## src/rtl/sixteen_bit_alu_pkg.sv

```systemverilog
// Shared definitions for the 16-bit registered ALU: width, opcodes, category decode.
// Latency: n/a (constants and a pure function).
// Backpressure: n/a. MUL/DIV category membership depends on macro ALU_MULDIV_EN.
package sixteen_bit_alu_pkg;

  localparam int DATA_W = 16;

  localparam logic [3:0] OP_ADD  = 4'b0000;
  localparam logic [3:0] OP_SUB  = 4'b0001;
  localparam logic [3:0] OP_MUL  = 4'b0010;
  localparam logic [3:0] OP_DIV  = 4'b0011;
  localparam logic [3:0] OP_AND  = 4'b0100;
  localparam logic [3:0] OP_OR   = 4'b0101;
  localparam logic [3:0] OP_NAND = 4'b0110;
  localparam logic [3:0] OP_NOR  = 4'b0111;
  localparam logic [3:0] OP_XOR  = 4'b1000;
  localparam logic [3:0] OP_XNOR = 4'b1001;
  localparam logic [3:0] OP_EQ   = 4'b1010;
  localparam logic [3:0] OP_GT   = 4'b1011;
  localparam logic [3:0] OP_LT   = 4'b1100;
  localparam logic [3:0] OP_SHR  = 4'b1101;
  localparam logic [3:0] OP_SHL  = 4'b1110;
  localparam logic [3:0] OP_NOP  = 4'b1111;

  // Category flags as {arith, logic, cmp, shift}; at most one bit set.
  // Without the multiplier/divider, MUL and DIV codes act as NOP and carry no category.
  function automatic logic [3:0] cat_decode(input logic [3:0] fun);
    logic [3:0] cat;
    cat = 4'b0000;
    case (fun)
      OP_ADD, OP_SUB: cat = 4'b1000;
`ifdef ALU_MULDIV_EN
      OP_MUL, OP_DIV: cat = 4'b1000;
`endif
      OP_AND, OP_OR, OP_NAND, OP_NOR, OP_XOR, OP_XNOR: cat = 4'b0100;
      OP_EQ, OP_GT, OP_LT: cat = 4'b0010;
      OP_SHR, OP_SHL: cat = 4'b0001;
      default: cat = 4'b0000;
    endcase
    return cat;
  endfunction

endpackage

```

## src/rtl/alu_arith_unit.sv

```systemverilog
// Combinational ADD/SUB (and MUL/DIV when ALU_MULDIV_EN is defined) with carry/borrow/overflow.
// Latency: 0 cycles (pure combinational; registered by the parent).
// Backpressure: none; result is valid whenever inputs are.
module alu_arith_unit
  import sixteen_bit_alu_pkg::*;
(
  input  logic [DATA_W-1:0] a,
  input  logic [DATA_W-1:0] b,
  input  logic [3:0]        op,
  output logic [DATA_W-1:0] result,
  output logic              carry
);

  logic [DATA_W:0] sum;
  logic [DATA_W:0] diff;

  assign sum  = {1'b0, a} + {1'b0, b};
  // Bit 16 of the 17-bit difference is set exactly when a < b (borrow).
  assign diff = {1'b0, a} - {1'b0, b};

`ifdef ALU_MULDIV_EN
  logic [2*DATA_W-1:0] prod;
  assign prod = {{DATA_W{1'b0}}, a} * {{DATA_W{1'b0}}, b};
`endif

  // Select the arithmetic result and its carry; non-arithmetic codes yield zero.
  always_comb begin
    result = '0;
    carry  = 1'b0;
    case (op)
      OP_ADD: begin
        result = sum[DATA_W-1:0];
        carry  = sum[DATA_W];
      end
      OP_SUB: begin
        result = diff[DATA_W-1:0];
        carry  = diff[DATA_W];
      end
`ifdef ALU_MULDIV_EN
      OP_MUL: begin
        result = prod[DATA_W-1:0];
        carry  = |prod[2*DATA_W-1:DATA_W];
      end
      OP_DIV: begin
        // Divide-by-zero returns zero and raises carry instead of an undefined quotient.
        if (b == '0) begin
          result = '0;
          carry  = 1'b1;
        end else begin
          result = a / b;
          carry  = 1'b0;
        end
      end
`endif
      default: begin
        result = '0;
        carry  = 1'b0;
      end
    endcase
  end

endmodule

```

## src/rtl/sixteen_bit_alu.sv

```systemverilog
// Registered 16-bit ALU: arithmetic, bitwise logic, unsigned compare, 1-bit shift; MUL/DIV gated by ALU_MULDIV_EN.
// Latency: 1 cycle, result and flags change only on the rising edge of clk.
// Backpressure: none; a new operation is accepted every cycle.
module sixteen_bit_alu
  import sixteen_bit_alu_pkg::*;
(
  input  logic              clk,
  input  logic              rst_n,
  input  logic [DATA_W-1:0] A,
  input  logic [DATA_W-1:0] B,
  input  logic [3:0]        ALU_FUN,
  output logic [DATA_W-1:0] ALU_OUT,
  output logic              Carry_flag,
  output logic              Arith_flag,
  output logic              Logic_flag,
  output logic              CMP_flag,
  output logic              Shift_flag
);

  logic [DATA_W-1:0] arith_res;
  logic              arith_carry;
  logic [DATA_W-1:0] nxt_out;
  logic              nxt_carry;
  logic [3:0]        nxt_cat;

  alu_arith_unit u_arith (
    .a      (A),
    .b      (B),
    .op     (ALU_FUN),
    .result (arith_res),
    .carry  (arith_carry)
  );

  // Next-state result mux; carry only propagates from the arithmetic unit.
  always_comb begin
    nxt_out   = '0;
    nxt_carry = 1'b0;
    nxt_cat   = cat_decode(ALU_FUN);
    case (ALU_FUN)
      OP_ADD, OP_SUB, OP_MUL, OP_DIV: begin
        nxt_out   = arith_res;
        nxt_carry = arith_carry;
      end
      OP_AND:  nxt_out = A & B;
      OP_OR:   nxt_out = A | B;
      OP_NAND: nxt_out = ~(A & B);
      OP_NOR:  nxt_out = ~(A | B);
      OP_XOR:  nxt_out = A ^ B;
      OP_XNOR: nxt_out = ~(A ^ B);
      OP_EQ:   nxt_out = {{(DATA_W-1){1'b0}}, (A == B)};
      OP_GT:   nxt_out = {{(DATA_W-1){1'b0}}, (A > B)};
      OP_LT:   nxt_out = {{(DATA_W-1){1'b0}}, (A < B)};
      OP_SHR:  nxt_out = {1'b0, A[DATA_W-1:1]};
      OP_SHL:  nxt_out = {A[DATA_W-2:0], 1'b0};
      default: begin
        nxt_out   = '0;
        nxt_carry = 1'b0;
      end
    endcase
  end

  // Output register with synchronous reset taking priority over any operation.
  always_ff @(posedge clk) begin
    if (!rst_n) begin
      ALU_OUT    <= '0;
      Carry_flag <= 1'b0;
      Arith_flag <= 1'b0;
      Logic_flag <= 1'b0;
      CMP_flag   <= 1'b0;
      Shift_flag <= 1'b0;
    end else begin
      ALU_OUT    <= nxt_out;
      Carry_flag <= nxt_carry;
      Arith_flag <= nxt_cat[3];
      Logic_flag <= nxt_cat[2];
      CMP_flag   <= nxt_cat[1];
      Shift_flag <= nxt_cat[0];
    end
  end

endmodule

```

## config.mk

```make
export PLATFORM = ihp-sg13g2
export DESIGN_NAME = sixteen_bit_alu
export DESIGN_NICKNAME = d
export VERILOG_FILES = /design/src/rtl/sixteen_bit_alu_pkg.sv /design/src/rtl/alu_arith_unit.sv /design/src/rtl/sixteen_bit_alu.sv
export SDC_FILE = /design/constraint.sdc
export NUM_CORES = 1
export LEC_CHECK = 0
export BUFFER_PORTS_ARGS = -buffer_cell sg13g2_buf_2
export CAP_MARGIN = 0
export CORE_ASPECT_RATIO = 0.8
export CORE_MARGIN = 24
export CORE_UTILIZATION = 41
export DETAILED_ROUTE_END_ITERATION = 10
export PLACE_DENSITY = 0.64
export SYNTH_ARGS = -nofsm -noshare
export SYNTH_HDL_FRONTEND = slang
export SYNTH_SLANG_ARGS = --single-unit
```

## constraint.sdc

```tcl
create_clock -name clk -period 2.16 [get_ports clk]
set_input_delay 0.432 -clock clk [delete_from_list [all_inputs] [get_ports clk]]
set_output_delay 0.432 -clock clk [all_outputs]
set_load 0.02 [all_outputs]
```

## After elaboration in Yosys (flattened, before gate mapping)

Memory sizes are Yosys's and may differ from the RTL's. A register that Yosys moved wholly into a read port is not among the register bits.
Cells that the tools add are included.

| storage, ports and cells | value |
|---|---|
| bits in registers | 17 |
| memory bits (read-only) | 64 |
| bits of input ports | 38 |
| output and inout bits | 21 |
| word-level logic and storage cells | 35 |
| memories | 1 |

Memories:

| name | words | width | read ports | clocked after Yosys merged registers in | write ports | line | RTL |
|---|---|---|---|---|---|---|---|
| (no name shown) | 16 | 4 | 1 | 1 | 0 | sixteen_bit_alu_pkg.sv:30 | `case (fun)` |

| cells by class | value |
|---|---|
| add/subtract/negate cells | 2 |
| magnitude comparators | 2 |
| eq/ne operators | 15 |
| multiplexer cells | 3 |
| bitwise gates (word level) | 6 |
| reductions and logical operators | 4 |

Operators by type and width:

| operator | count |
|---|---|
| 16-bit one-hot mux with 12 select lines | 1 |
| 16-bit NOT | 3 |
| 16-bit one-hot mux with 2 select lines | 1 |
| 4-bit == test (second input constant) | 7 |
| 16-bit by 16-bit adder with 17-bit output | 1 |
| 16-bit by 16-bit subtractor with 17-bit output | 1 |
| 16-bit bitwise AND | 1 |
| 16-bit == test | 1 |
| 4-bit by 3-bit == test with 1-bit output (second input constant) | 4 |
| 16-bit greater-than comparator | 1 |
| 16-bit < comparator | 1 |
| 16-bit bitwise OR | 1 |
| 16-bit XOR | 1 |
| 4-bit by 2-bit == test with 1-bit output (second input constant) | 2 |
| 4-bit by 1-bit == test with 1-bit output (second input constant) | 1 |
| 4-bit zero test | 1 |
| 4-bit OR reduction | 1 |
| 1-bit one-hot mux with 2 select lines | 1 |
| 2-bit AND reduction | 1 |
| 1-bit zero test | 1 |

## Logic depth before layout (Yosys ltp)

Gate-level depths: netlist of the first run.

| depth | value |
|---|---|
| depth in word-level cells | 3 |
| depth in mapped cells | 14 |

## Hierarchy

A second synthesis of the first run with hierarchy kept.

| unflattened totals | value |
|---|---|
| cell total of the unflattened synthesis | 624 |
| area, all modules | 7073.4 um^2 |

By module, submodules not included:

| module | instances | cells an instance | area each (um^2) | sequential area each (um^2) |
|---|---|---|---|---|
| sixteen_bit_alu | 1 | 312 | 4032.7 | 1028.8 |
| alu_arith_unit | 1 | 312 | 3040.7 | 0.0 |

## Worst setup path before layout of the first run

No wires, ideal clock.

| path | value |
|---|---|
| kind | input-to-reg |
| from | input B[2] |
| to | register ALU_OUT[14] |
| arrival time | 1986 ps |
| required time | 2037 ps |
| path slack | 51 ps |
| stages | 13 |
| cells stage by stage | buf_8 -> inv_1 -> a221oi_1 -> nor3_2 -> a221oi_1 -> a21o_2 -> a21o_2 -> a221oi_1 -> or3_1 -> a21o_1 -> and2_1 -> or4_1 -> nand4_1 |

| on the way | value |
|---|---|
| longest elaborated chain between the ends | 3 |

RTL lines:

| item | line | RTL |
|---|---|---|
| from (decl) | sixteen_bit_alu.sv:10 | `input logic [DATA_W-1:0] B,` |
| 16-bit by 16-bit subtractor with 17-bit output or 16-bit by 16-bit adder with 17-bit output (tied branches) | alu_arith_unit.sv:19, alu_arith_unit.sv:17 |  |
| 16-bit one-hot mux with 2 select lines (*) | alu_arith_unit.sv:30 | `case (op)` |
| 16-bit one-hot mux with 12 select lines (*) | sixteen_bit_alu.sv:39 | `case (ALU_FUN)` |
| to (signal assigned) | sixteen_bit_alu.sv:72 | `ALU_OUT <= nxt_out;` |
| to (decl) | sixteen_bit_alu.sv:12 | `output logic [DATA_W-1:0] ALU_OUT,` |

Every way passes the cells marked *; elsewhere a longest branch is shown, timed or not.
A chain may end at the register's enable or synchronous reset.

## Worst setup path after layout of the first run

| path | value |
|---|---|
| from | input A[0] |
| to | register ALU_OUT[13] |

| on the way | value |
|---|---|
| longest elaborated chain between the ends | 3 |

RTL lines:

| item | line | RTL |
|---|---|---|
| from (decl) | sixteen_bit_alu.sv:9 | `input logic [DATA_W-1:0] A,` |
| 16-bit by 16-bit subtractor with 17-bit output or 16-bit by 16-bit adder with 17-bit output (tied branches) | alu_arith_unit.sv:19, alu_arith_unit.sv:17 |  |
| 16-bit one-hot mux with 2 select lines (*) | alu_arith_unit.sv:30 |  |
| 16-bit one-hot mux with 12 select lines (*) | sixteen_bit_alu.sv:39 |  |

Marked as above.

==> results.json, run 1 <==
{
  "areaGrowthSynthToFinish_pct": 22.59,
  "cts_tree": "built",
  "slew_headroom_pct": 84.71,
  "max_freq_ghz": 0.4570,
  "cts-root-buf": "buf_8",
  "ys_ff_latch": 21,
  "placement.cell_area_um2": 7448,
  "tightestPinTransition_ns": 0.3834,
  "metal3WireLength_mm": 9.134,
  "post_synth_main_area_contributors": "dfrbpq_1 (16%), o21ai_1 (12%), a21oi_1 (6.9%), nor2_1 (6.1%), nand2_1 (5.5%)",
  "detail_route.first_pass.iterations": 5,
  "cts_made_buffers": 5,
  "layout.core_utilization_pct": 51.45,
  "synth.distinct_cells": 36,
  "status": "finished, violations left",
  "dpl.hpwl_mm": 14.70,
  "floorplan.tapcells": 0,
  "drt.antenna.violating_nets": 0,
  "cellLeakagePower_uw": 0.4947,
  "port_buf_inserts": 58,
  "h-tree-depth": 2,
  "final_net_count": 781,
  "violations": "setup timing",
  "pre_cts_ws_ns": -0.2110,
  "grt_first_pass_wirelength_mm": 28.32,
  "area_of_the_mapped_netlist_um2": 6448,
  "post-route-period-util_pct": 101.3,
  "critical_path.max_fanout": 5,
  "yosys-top-cells-count": "o21ai_1 (86), nor2_1 (54), a21oi_1 (49), nand2_1 (49), buf_1 (45)",
  "total_clock_sinks": 21,
  "drc": 0,
  "ios": 59,
  "final.fill_count": 986,
  "initial_utilization_pct": 41.97,
  "design_area_um2": 7905,
  "dieWidth_um": 188.2,
  "via_count_of_the_first_global_routing_pass": 4564,
  "mean_area_per_synthesized_cell_um2": 11.00,
  "clock_path_buffers": 2,
  "fin_hold_ws_ns": 0.4838,
  "report.final.slew_viol_count": 0,
  "min_period_ns": 2.188,
  "hold_depth": 3,
  "fp.dieArea_um2": 30150,
  "antenna-diode-count": 0,
  "detailroute.via_count": 4708,
  "setup.worst_path.start_class": "primary input",
  "max-vdd-ir-drop_uv": 1117,
  "holdCritStartpoint": "rst_n",
  "maximum_number_of_pins_on_one_net_before_global_route_repair": 9,
  "layout-drive-gt1-share_pct": 13.31,
  "largest_family_of_logic_cells_by_synthesized_area": "simple AND/OR/NAND/NOR gates",
  "holdCritPathClass": "in -> reg",
  "detail_route.wl_per_cell_um": 24.52,
  "synth_top_cell_by_area": "dfrbpq_1",
  "total_power_per_unit_cell_area_nw_per_um2": 179.1,
  "routed_wirelength_mm": 18.24,
  "synth_compound_gate_area_share_pct": 30.85,
  "synth_xor_xnor_area_share_pct": 9.231,
  "yosysMostFrequentCell": "o21ai_1",
  "grt_usage_pct": 7.789,
  "final_setup_vio_count": 5,
  "fanout_violations": 0,
  "top_signal_layer_used": "Metal5",
  "synth_ff_type": "dfrbpq_1",
  "vias_per_std_cell": 6.328,
  "hold_violations": 0,
  "timing.critical_path.required_ns": 2.18,
  "timing.max_cap.violations": 0,
  "routedLengthmetal2_mm": 8.170,
  "gpl.final_weighted_congestion": 0.5141,
  "worst_ep_arrival_time_ns": 2.20,
  "yosys-mux-area-fraction_pct": 0.8443,
  "synth_warnings": 1,
  "synthesized_area_fraction_occupied_by_and_or_nand_nor_cells_pct": 31.43,
  "crit_type": "in -> reg",
  "postSynthCellCount": 586,
  "rsz_0062_raised_after_global_routing": "yes",
  "post-synth-top-area-fraction_pct": 15.96,
  "synth_sequential_area_ratio_pct": 15.96,
  "overflow": 0,
  "initial_antenna_violation_count": 0,
  "placeableCoreArea_um2": 15360,
  "worstHoldEndpoint": "ALU_OUT[0]",
  "detailedRoute.firstIterationViolations": 425,
  "worst_slack_ns": -0.02832,
  "clk_transition_reported_paths_ns": 0.03,
  "rows": 29,
  "die_height_um": 160.2,
  "metal4RoutedLength_um": 931,
  "timing.critical_path.to_type": "register"
}
## where the power goes
| part | internal [uW] | total [uW] | switching, uW |
|---|---|---|---|
| sequential | 562 | 566 | 3.70 |
| clock | 175 | 270 | 95.3 |
| combinational | 236 | 580 | 344 |
| total | 972 | 1420 | 443 |
## cells by family (layout without fill, tap and decap cells)
| family | count (synthesis) | count (layout) |
|---|---|---|
| muxes | 3 | 3 |
| and+or+nand+nor | 230 | 230 |
| xor gates and xnor gates | 41 | 41 |
| AOI/OAI and AO/OA | 196 | 196 |
| DFF | 21 | 21 |
| other | 1 | 21 |
| buffers and inverters | 94 | 232 |
## cell usage in the layout (no fill, tap or decap), drive strengths merged
master	n
nand2	49
nor2b	9
xnor2	23
and3	4
xor2	18
a22oi	29
a21o	10
dfrbpq	21
nor3	16
nand2b	22
a21oi	50
nand4	10
nor2	54
mux2	3
a221oi	21
tiehi	21
nand3	21
or3	2
or2	6
and2	15
nor4	15
inv	36
buf	196
o21ai	86
or4	3
nand3b	4
## routing by layer
metal | GRT usage, % | vias up
Metal5 | 0 | -
Metal4 | 0.01475 | 2
Metal3 | 14.03 | 195
Metal2 | 17.43 | 2141
Metal1 | - | 2370
## worst max-delay path, cell delays in order
cell and delay, ns:
buf_16 0.06, a21o_1 0.12, a221oi_1 0.24, or4_1 0.22, a21oi_2 0.09, a22oi_1 0.15
a22oi_1 0.12, buf_1 0.10, nor4_2 0.14, a21oi_2 0.06, nor4_2 0.17, xnor2_1 0.12
nand2_1 0.09, a21oi_2 0.08
## state kept, by name, summed over array words and instances, names as in the netlist
| register | cells |
|---|---|
| Shift_flag | 1 |
| Carry_flag | 1 |
| CMP_flag | 1 |
| Logic_flag | 1 |
| ALU_OUT | 16 |
| Arith_flag | 1 |
## what timing repair did
action	CTS	global route
setup endpoints to repair	1	9
hold buffers	0	0
resized for setup	8	21
pin swaps	15	34
setup buffers	0	17
## worst max-delay path by stage
stage	from	end	slack (ns)
floorplan	B[2]	ALU_OUT[14]	0.05
global placement	B[0]	ALU_OUT[13]	-0.16
detailed placement	B[0]	ALU_OUT[13]	-0.21
CTS	B[0]	ALU_OUT[11]	0.00008
global route	A[0]	ALU_OUT[13]	-0.14
finish	A[0]	ALU_OUT[13]	-0.03
## stage by stage
stage | TNS [ns] | power (uW) | instances
CTS | 0 | 1382 | 729
finish | -0.06265 | 1416 | 744
global route | -0.9879 | 1497 | 744
global placement | -0.5913 | 1094 | 721
detailed placement | -1.086 | 1103 | 721
floorplan | 0 | 934.6 | 606
## area by class of cell
type,instances,area (um2),area share [%]
repair buffers,191,1646,20.82
tie cells,21,152.4,1.928
inverters,33,181.4,2.295
multi-input cells,470,4763,60.25
clock buffers,5,117.9,1.492
flip-flops and latches,21,1029,13.01
clock inverters,3,16.33,0.2066
No activity file was read; power rests on OpenSTA's default activity.
==> run 2, diff against run 1 <==
Settings changed: CORE_MARGIN 24 to default.
==> run 2 against run 1 <==
Net effect: clock power barely moved; the flow still finishes with violations (setup timing); critical path depth shrank 1; largest power group unchanged; sequential power hardly changed; non-clock buffer count shrank 3; critical endpoint is now ALU_OUT[14]; final cell count is 0.40% lower; routed wire length down 2.1%; maximum frequency grew 0.66%; global-route usage is 1.4 points higher; combinational power shrank 1%; highest routed layer is now Metal4.
==> results.json, run 2 (synthesis gave the netlist of run 1 again) <==
{
  "grt_usage_pct": 9.187,
  "gpl.final_weighted_congestion": 0.5096,
  "detailedRoute.firstIterationViolations": 307,
  "routed_wirelength_mm": 17.87,
  "grt_first_pass_wirelength_mm": 28.20,
  "initial_utilization_pct": 42.11,
  "floorplan.tapcells": 0,
  "port_buf_inserts": 58,
  "cellLeakagePower_uw": 0.4919,
  "status": "finished, violations left",
  "die_height_um": 147.2,
  "layout.core_utilization_pct": 51.33,
  "final.fill_count": 1002,
  "dpl.hpwl_mm": 14.80,
  "fanout_violations": 0,
  "critical-path-max-stage-delay_ns": 0.21,
  "register_bank_with_the_most_flops": "ALU_OUT",
  "slew_headroom_pct": 83.26,
  "setup.worst_path.start": "B[0]",
  "tightestPinTransition_ns": 0.4198,
  "commonest_cells_after_routing_fill_and_taps_aside": "buf_1 (113), o21ai_1 (86), buf_2 (70), nor2_1 (53), nand2_1 (48)",
  "timing.critical_path.mode_cell": "a221oi_1",
  "h-tree-depth": 2,
  "total_clock_sinks": 21,
  "detail_route.wl_per_cell_um": 24.11,
  "placement.cell_area_um2": 7481,
  "timing.max_cap.violations": 0,
  "timing.critical_path.required_ns": 2.17,
  "detail_route.first_pass.iterations": 4,
  "ctsHoldBuffers": 0,
  "layout-drive-gt1-share_pct": 13.77,
  "cts_tree": "built",
  "holdCritPathClass": "in -> reg",
  "multiInputGateArea_um2": 4741,
  "violations": "setup timing",
  "ios": 59,
  "final_setup_vio_count": 3,
  "hold_violations": 0,
  "report.final.slew_viol_count": 0,
  "cpLargestDelayFamily": "compound AO/OA/AOI/OAI gates",
  "cp_cell_sequence": "buf_16 -> nor2b_2 -> a221oi_1 -> a21o_1 -> a221oi_1 -> a21o_2 -> a21o_2 -> a221oi_1 -> or3_2 -> a21o_1 -> and2_1 -> or4_1 -> nand4_1",
  "cts_made_buffers": 5,
  "via_count_of_the_first_global_routing_pass": 4495,
  "fp.dieArea_um2": 25790,
  "placeableCoreArea_um2": 15310,
  "total_design_power_uw": 1410,
  "rsz_0062_raised_after_global_routing": "yes",
  "setup.worst_path.start_class": "primary input",
  "drc": 0,
  "antenna-diode-count": 0,
  "initial_antenna_violation_count": 0,
  "seqCellArea_um2": 1029,
  "areaGrowthSynthToFinish_pct": 21.89,
  "worst_ep_arrival_time_ns": 2.18,
  "largest_register_ffs": 16,
  "post-route-period-util_pct": 100.6,
  "total_power_per_unit_cell_area_nw_per_um2": 179.4,
  "design_area_um2": 7860,
  "dieWidth_um": 175.2,
  "detailroute.via_count": 4643,
  "path_buf_inv": 1,
  "min_period_ns": 2.174,
  "max-vdd-ir-drop_uv": 1818,
  "layout.cells.most_common": "buf_1",
  "clock_path_buffers": 2,
  "critPathSlowestCell": "a221oi_1",
  "worst_slack_ns": -0.01391,
  "crit_type": "in -> reg",
  "final_net_count": 778,
  "max_freq_ghz": 0.4600,
  "holdCritStartpoint": "rst_n",
  "overflow": 0,
  "critical_path.max_fanout": 5,
  "setup_total_negative_slack_ns": -0.02807,
  "drt.antenna.violating_nets": 0,
  "timing.critical_path.to_type": "register",
  "maximum_number_of_pins_on_one_net_before_global_route_repair": 9,
  "clk_transition_reported_paths_ns": 0.03,
  "vias_per_std_cell": 6.266,
  "rows": 29,
  "cts-root-buf": "buf_8"
}
[run 2: cell count changes in the layout (fill, tap and decap cells not counted), moves of 2 or more]
cell    previous run  this run
buf_1            121       113
buf_2             62        70
buf_8              8         5
nor2_1            51        53
nor2_2             3         1
[run 2: repair_timing]
item,4_1_cts,5_1_grt
resized for setup,1,25
endpoints found under the hold margin,0,0
pin swaps,3,32
setup buffers,1,6
endpoints found under the setup margin,3,9
[run 2: report_power, final]
group	switching [uW]	total, uW	internal [uW]
sequential	3.90	566	562
combinational	339	573	233
clock	96.6	272	175
[run 2: layer usage]
metal	wire, um	track usage (%)
Metal5	0	0
Metal4	877	0.01779
Metal3	9185	16.28
Metal2	7802	20.91
[run 2: final timing paths]
kind	endpoint	slack [ns]	cells past startpoint
max	ALU_OUT[14]	-0.01	13
min	ALU_OUT[0]	0.49	3
[run 2: cell type report]
| class | count | area share (%) |
|---|---|---|
| multi-input combinational | 470 | 60.32 |
| timing repair buffer | 188 | 20.61 |
| sequential | 21 | 13.09 |
| inverter | 33 | 2.331 |
| tie | 21 | 1.939 |
| clock buffer | 5 | 1.500 |
| clock inverter | 3 | 0.2078 |
[run 2: through the flow]
stage	std cells	hold WS, ns	worst slack, ns
after CTS	735	0.4796	0.0005798
final	741	0.4894	-0.01391
after global routing	741	0.4831	-0.1217
after detailed placement	726	0.6263	-0.1759
after global placement	726	0.6246	-0.1128
after floorplan	606	0.5114	0.05074
